## src/rtl/gamma_pulse_scheduler.sv

```systemverilog
// Gamma-cycle sequencer: accepts a spike-time vector, clears and drives a race-logic
// datapath with pulse-width spikes, timestamps the first datapath output, returns the result.
module gamma_pulse_scheduler #(
  parameter int GAMMA_CYCLE_WIDTH = 16,
  parameter int PULSE_WIDTH       = 8,
  parameter int N_CH              = 2,
  localparam int TW               = $clog2(GAMMA_CYCLE_WIDTH),
  localparam int LIMIT            = GAMMA_CYCLE_WIDTH - PULSE_WIDTH
) (
  input  logic                 aclk,
  input  logic                 grst_n,
  input  logic                 in_valid,
  output logic                 in_ready,
  input  logic [N_CH*TW-1:0]   in_vals,
  output logic [N_CH-1:0]      pulse_o,
  output logic                 dp_grst,
  input  logic                 dp_q,
  output logic                 out_valid,
  input  logic                 out_ready,
  output logic                 out_hit,
  output logic [TW-1:0]        out_time,
  output logic [1:0]           dbg_state
);

  // Handshakes: a transfer happens on a rising edge where valid and ready are both 1;
  // valid/ready are registered, and in_ready and out_valid are never high together.
  typedef enum logic [1:0] {IDLE = 2'd0, CLEAR = 2'd1, ACTIVE = 2'd2, REPORT = 2'd3} state_t;

  localparam logic [TW-1:0] LAST    = TW'(GAMMA_CYCLE_WIDTH - 1);
  localparam logic [TW:0]   LIMIT_W = (TW+1)'(LIMIT);
  localparam logic [TW:0]   PW_W    = (TW+1)'(PULSE_WIDTH);

  state_t               state, state_nx;
  logic [TW-1:0]        tick, tick_nx;
  logic [N_CH*TW-1:0]   vals;
  logic [N_CH-1:0]      pulse_nx;

  assign dbg_state = state;

  always_ff @(posedge aclk or negedge grst_n) begin
    if (!grst_n) state <= IDLE;
    else         state <= state_nx;
  end

  always_comb begin
    state_nx = state;
    case (state)
      IDLE:    if (in_valid)     state_nx = CLEAR;
      CLEAR:                     state_nx = ACTIVE;
      ACTIVE:  if (tick == LAST) state_nx = REPORT;
      REPORT:  if (out_ready)    state_nx = IDLE;
      default:                   state_nx = IDLE;
    endcase
  end

  // Pulses are registered one cycle ahead: compute the pattern for the tick about to start.
  always_comb begin
    tick_nx  = (state == CLEAR) ? '0 : tick + 1'b1;
    pulse_nx = '0;
    for (int i = 0; i < N_CH; i++) begin
      if ((state_nx == ACTIVE) &&
          ({1'b0, vals[i*TW +: TW]} < LIMIT_W) &&
          (tick_nx >= vals[i*TW +: TW]) &&
          ({1'b0, tick_nx} < ({1'b0, vals[i*TW +: TW]} + PW_W)))
        pulse_nx[i] = 1'b1;
    end
  end

  always_ff @(posedge aclk or negedge grst_n) begin
    if (!grst_n) begin
      in_ready  <= 1'b1;
      dp_grst   <= 1'b1;
      out_valid <= 1'b0;
      pulse_o   <= '0;
      out_hit   <= 1'b0;
      out_time  <= '0;
      vals      <= '0;
      tick      <= '0;
    end else begin
      in_ready  <= (state_nx == IDLE);
      dp_grst   <= (state_nx != ACTIVE);
      out_valid <= (state_nx == REPORT);
      pulse_o   <= pulse_nx;
      if (state == IDLE && in_valid) vals <= in_vals;
      case (state)
        CLEAR: begin
          tick     <= '0;
          out_hit  <= 1'b0;
          out_time <= '0;
        end
        ACTIVE: begin
          if (tick != LAST) tick <= tick + 1'b1;
          // Only the first high sample of the gamma cycle is recorded.
          if (!out_hit && dp_q) begin
            out_hit  <= 1'b1;
            out_time <= tick;
          end
        end
        default: ;
      endcase
    end
  end

endmodule

```

## config.mk

```make
export PLATFORM = ihp-sg13g2
export DESIGN_NAME = gamma_pulse_scheduler
export DESIGN_NICKNAME = d
export VERILOG_FILES = /design/src/rtl/gamma_pulse_scheduler.sv
export SDC_FILE = /design/constraint.sdc
export NUM_CORES = 1
export LEC_CHECK = 0
export ABC_AREA = 1
export BUFFER_PORTS_ARGS = -buffer_cell sg13g2_buf_2
export CORE_AREA = 35 35 98 101
export CTS_CLUSTER_SIZE = 7
export DETAILED_ROUTE_END_ITERATION = 8
export DIE_AREA = 0 0 133 136
export GPL_ROUTABILITY_DRIVEN = 0
export PLACE_DENSITY = 0.77
export SETUP_SLACK_MARGIN = 0.3
export SYNTH_ARGS = -nofsm -noshare
export SYNTH_HDL_FRONTEND = slang
export SYNTH_SLANG_ARGS = --single-unit
```

## constraint.sdc

```tcl
create_clock -name aclk -period 1.3 [get_ports aclk]
set_clock_uncertainty 0.2 [all_clocks]
set_input_delay 0.26 -clock aclk [delete_from_list [all_inputs] [get_ports aclk]]
set_output_delay 0.26 -clock aclk [all_outputs]
set_load 0.01 [all_outputs]
```

# Yosys cells after proc, flatten, opt, wreduce, memory -nomap -nowiden

Index checks and enable logic that the tools add are counted.

Shift-type cells: 0
Bitwise logic cells: 0
Eq/ne operators: 10
Div/mod/pow operators: 0
Multiplexer cells: 13
$add $sub $neg: 3
Multiply operators: 0
Reduce and logical (&&, ||, !) cells: 14
Order comparisons: 6

Operators with widths:

| kind                | number |
|---|---|
| $pmux 4 s2          | 2 |
| $mux 4              | 3 |
| $add 4x4->5 const B | 2 |
| $lt 4x5->1          | 2 |
| $eq 2x2->1 const B  | 4 |
| $ge 4x4->1          | 2 |
| $logic_and 1x1->1   | 8 |
| $lt 4x4->1 const B  | 2 |
| $pmux 2 s4          | 1 |
| $mux 2              | 3 |
| $ne 2x2->1 const B  | 3 |
| $add 4x1->4 const B | 1 |
| $eq 4x4->1 const B  | 1 |
| $logic_not 2->1     | 2 |
| $ne 4x4->1 const B  | 1 |
| $reduce_and 2->1    | 2 |
| $mux 1              | 3 |
| $eq 2x1->1 const B  | 1 |
| $pmux 1 s2          | 1 |
| $reduce_bool 2->1   | 1 |
| $logic_not 1->1     | 1 |

Bits in read-only memories: 0
Output and inout bits: 12
Input port bits: 13
Logic and storage cells: 55
Flip-flop bits (word level): 24
RAM bits: 0
Memories: 0
Latch bits: 0

# Logic depth before layout (Yosys ltp)

Depth in word-level cells: 8
Mapped depth: 9
Gate-level depth less buffers: 9

# Least setup slack after synthesis

OpenSTA, ideal clock, no wires.

Path kind: reg-to-reg
Start: reg state[0], in the netlist dbg_state[0]
End: reg pulse_o[0]
Arrival time: 0.815 ns
Slack: 0.165 ns
Cell stages (with the launch flop): 9
Data required time: 0.980 ns
Path buffers: 0
Clock period less this slack: 1.135 ns
Path through: dfrbpq_1 > inv_2 > nand2_2 > nor2_1 > a22oi_1 > nand3_1 > nor2_1 > nand2_1 > nor2b_1

Longest elaborated chain between the ends: 7
Elaborated cells on any way between the ends: 16
Those cells by class: order compare (2); eq/ne (4); mux (6); reduce/logical (4)

Ends and longest elaborated chain:

| what                                                               | line | RTL |
|---|---|---|
| from (decl)                                                        | 33   | `state_t state, state_nx;` |
| from (signal assigned)                                             | 42   | `else state <= state_nx;` |
| parallel branches: the longest is 5 deep, another holds $ge 4x4->1 | n/a  |  |
| $logic_and 1x1->1 (*)                                              | 63   | `(tick_nx >= vals[i*TW +: TW]) &&` |
| $mux 1 (*)                                                         | 61   | `if ((state_nx == ACTIVE) &&` |
| via pulse_nx[0]                                                    | 36   | `logic [N_CH-1:0] pulse_nx;` |
| to (signal assigned)                                               | 83   | `pulse_o <= pulse_nx;` |
| to (decl)                                                          | 15   | `output logic [N_CH-1:0] pulse_o,` |

Mark *: on every way through the listed nets, which the timed path passes.
A chain may end at the register's enable or synchronous reset.

# Worst setup path after layout

Start: reg state[0], in the netlist dbg_state[0]
End: reg pulse_o[1]

Same word-level chain as after synthesis.

==> impl_metrics.env <==
export IMPL_rows=16
export IMPL_core_area_mm2=0.00380
export IMPL_yosys_cell_types_count=19
export IMPL_slew_headroom=0.909
export IMPL_min_path_type="in -> reg"
export IMPL_hold_viol=0
export IMPL_drv_fanout=0
export IMPL_cts_buffers=5
export IMPL_dominantRegCellSynth="dfrbpq_1"
export IMPL_vias_per_cell=5.45
export IMPL_grt_max_degree=9
export IMPL_placed_area_mm2=0.00227
export IMPL_cts_max_level=2
export IMPL_synth_common_cells="dfrbpq_1 (24), nand2_1 (24), inv_1 (16)"
export IMPL_grt_pass1_vias=1008
export IMPL_critPathBufInv=2
export IMPL_drc=0
export IMPL_gr_total_overflow=0
export IMPL_dieArea_mm2=0.0181
export IMPL_required_ns=1.18
export IMPL_die_h_um=136
export IMPL_numClockSinks=24
export IMPL_synth_warnings=1
export IMPL_firstDrtPassIters=4
export IMPL_vias=1063
export IMPL_worstMarginPinSlew_ns=0.229
export IMPL_setup_viol=0
export IMPL_synth_top_area_share=0.590
export IMPL_dr_first_iter_drc_count=49
export IMPL_setup_tns_final_ns=0
export IMPL_tapCellCount=0
export IMPL_fin_area_mm2=0.00281
export IMPL_cts_tree="done"
export IMPL_powerDensity_mw_per_mm2=1170
export IMPL_critical_path_top_delay_family="simple AND/OR/NAND/NOR gates"
export IMPL_layout_min_cycle_time_ns=1.24
export IMPL_cp_max_fo=4
export IMPL_initial_utilization=0.524
export IMPL_synthTopCellsByArea="dfrbpq_1 (59%), nand2_1 (8.7%), nand3_1 (5.9%), inv_1 (4.4%), o21ai_1 (4.1%)"
export IMPL_dp_slack_ns=0.0708
export IMPL_clock_tree_root_cell="buf_2"
export IMPL_grt_pass1_wl_mm=6.78
export IMPL_global_route_usage_total=0.0349
export IMPL_syn_nets=135
export IMPL_max_freq_mhz=807
export IMPL_clock_latency_ns=0.20
export IMPL_rsz0062_at_grt="yes"
export IMPL_ios=25
export IMPL_status="finished, final reports clean"
export IMPL_endpoint_kind="flip-flop"
export IMPL_ys_ff_latch=24
export IMPL_path_clk_slew_ns=0.07
export IMPL_port_buffers=24
export IMPL_ir_drop_mv=10.1
export IMPL_finalWirelength_mm=4.85
export IMPL_drive_above_1_share=0.374
export IMPL_layout_setup_ws_ns=0.0605
export IMPL_cpMaxStageDelayCell="dfrbpq_2"
export IMPL_drv_slew=0
export IMPL_slowest_delay_ns=0.24
export IMPL_syn_to_final_growth_pct=41.1
export IMPL_antenna_found_initial=0
export IMPL_ys_seq_area_frac=0.590
export IMPL_cts_max_path_buffers=2
export IMPL_synth_area_mm2=0.00199
export IMPL_crit_type="reg -> reg"
export IMPL_syn_inst=122
export IMPL_worstPathArrival_ns=1.12
export IMPL_place_hpwl_mm=3.12
export IMPL_synth_top_area_cell="dfrbpq_1"
export IMPL_cap_violations=0
export IMPL_start_kind="flip-flop"
export IMPL_avgSynthCellArea_um2=16.3
export IMPL_diodes=0
export IMPL_fp_dieW_um=133
export IMPL_ant_nets=0
export IMPL_crit_chain="inv_2, nand2_2, nor2_2, a22oi_1, nand3_1, buf_4, nor2_2, nand2_2, nor2b_1"
export IMPL_p_leak_nw=87.3
export IMPL_routedWlPerCell_um=24.9
export IMPL_fin_crit_sh=0.953
export IMPL_layout_nets=207
==> path summary, 6_finish.rpt <==
check                                          end  cells after the start  slack (ns)                     from
hold reg to reg            out_time[2]$_DFFE_PN0P_                      2        0.10  out_time[2]$_DFFE_PN0P_
max in group asynchronous      vals[7]$_DFFE_PN0P_                      2        0.55                   grst_n
min in group asynchronous      tick[0]$_DFFE_PN0P_                      1        0.06                   grst_n
hold / removal                 vals[0]$_DFFE_PN0P_                      3        0.04               in_vals[0]
setup / recovery              pulse_o[1]$_DFF_PN0_                      9        0.06   dbg_state[0]$_DFF_PN0_
setup reg to reg              pulse_o[1]$_DFF_PN0_                      9        0.06   dbg_state[0]$_DFF_PN0_
==> metal layers <==
layer,vias up,GRT usage,wire (um)
Metal2,456,0.0923,2810
Metal4,0,0.00456,299
Metal1,555,-,-
Metal3,52,0.0487,1740
Metal5,-,0,0
==> area by class of cell <==
type,count,area [um2]
multi-input combinational,75,749
timing repair buffer,67,666
clock buffer,8,67.1
inverter,21,140
fill,150,992
sequential,24,1190
==> cell usage in the layout (no fill, tap or decap) <==
cell type	instances
nand3_1	13
nor3_2	1
buf_4	3
a21oi_2	2
nand2_1	16
inv_1	13
xor2_1	1
and2_2	1
nand2_2	10
a21oi_1	4
dfrbpq_1	17
nor2_2	7
inv_2	5
o21ai_1	9
buf_8	6
nor2b_1	2
buf_1	36
mux2_1	4
nor2_1	1
dfrbpq_2	7
nand2b_1	2
a22oi_1	1
buf_2	28
dlygate4sd3_1	2
xnor2_1	1
inv_4	3
==> flip-flops by register name (all words and copies together) (netlist names) <==
register,cells
vals,8
out_time,4
dp_grst,1
pulse_o,2
dbg_state,2
out_valid,1
tick,4
out_hit,1
in_ready,1
==> timing repair <==
item                                   in CTS  in global routing
gates resized for setup                    14                 21
setup buffers                              30                  3
pin swaps                                  10                  7
setup endpoints to repair                  18                 32
hold buffers                                0                  2
endpoints found under the hold margin       0                  2
==> per-stage QoR <==
step                power (mW)   util  hold WS (ns)  std cells
global placement          2.53  0.598        0.0760        152
detailed placement        2.59  0.598        0.0816        152
CTS                       3.07  0.697        0.0234        190
global route              3.46  0.739        0.0240        195
floorplan                 2.25      -        0.0689        122
finish                    3.28  0.739        0.0449        195
==> cell families after synthesis <==
family                    synth area share
and+or+nand+nor                      0.214
xor gates and xnor gates            0.0146
AOI/OAI and AO/OA                   0.0738
muxes                               0.0364
DFF                                  0.590
buffers and inverters               0.0710
==> tightest hold or removal path: stages <==
cell     delay, ns
buf_2         0.06
nor2_1        0.06
a21oi_1       0.04
==> report_power, final <==
part | switching (mW) | internal, mW
Clock | 0.150 | 0.103
Sequential | 0.134 | 1.48
Combinational | 0.757 | 0.658
Power figures use the tool's default switching activity.
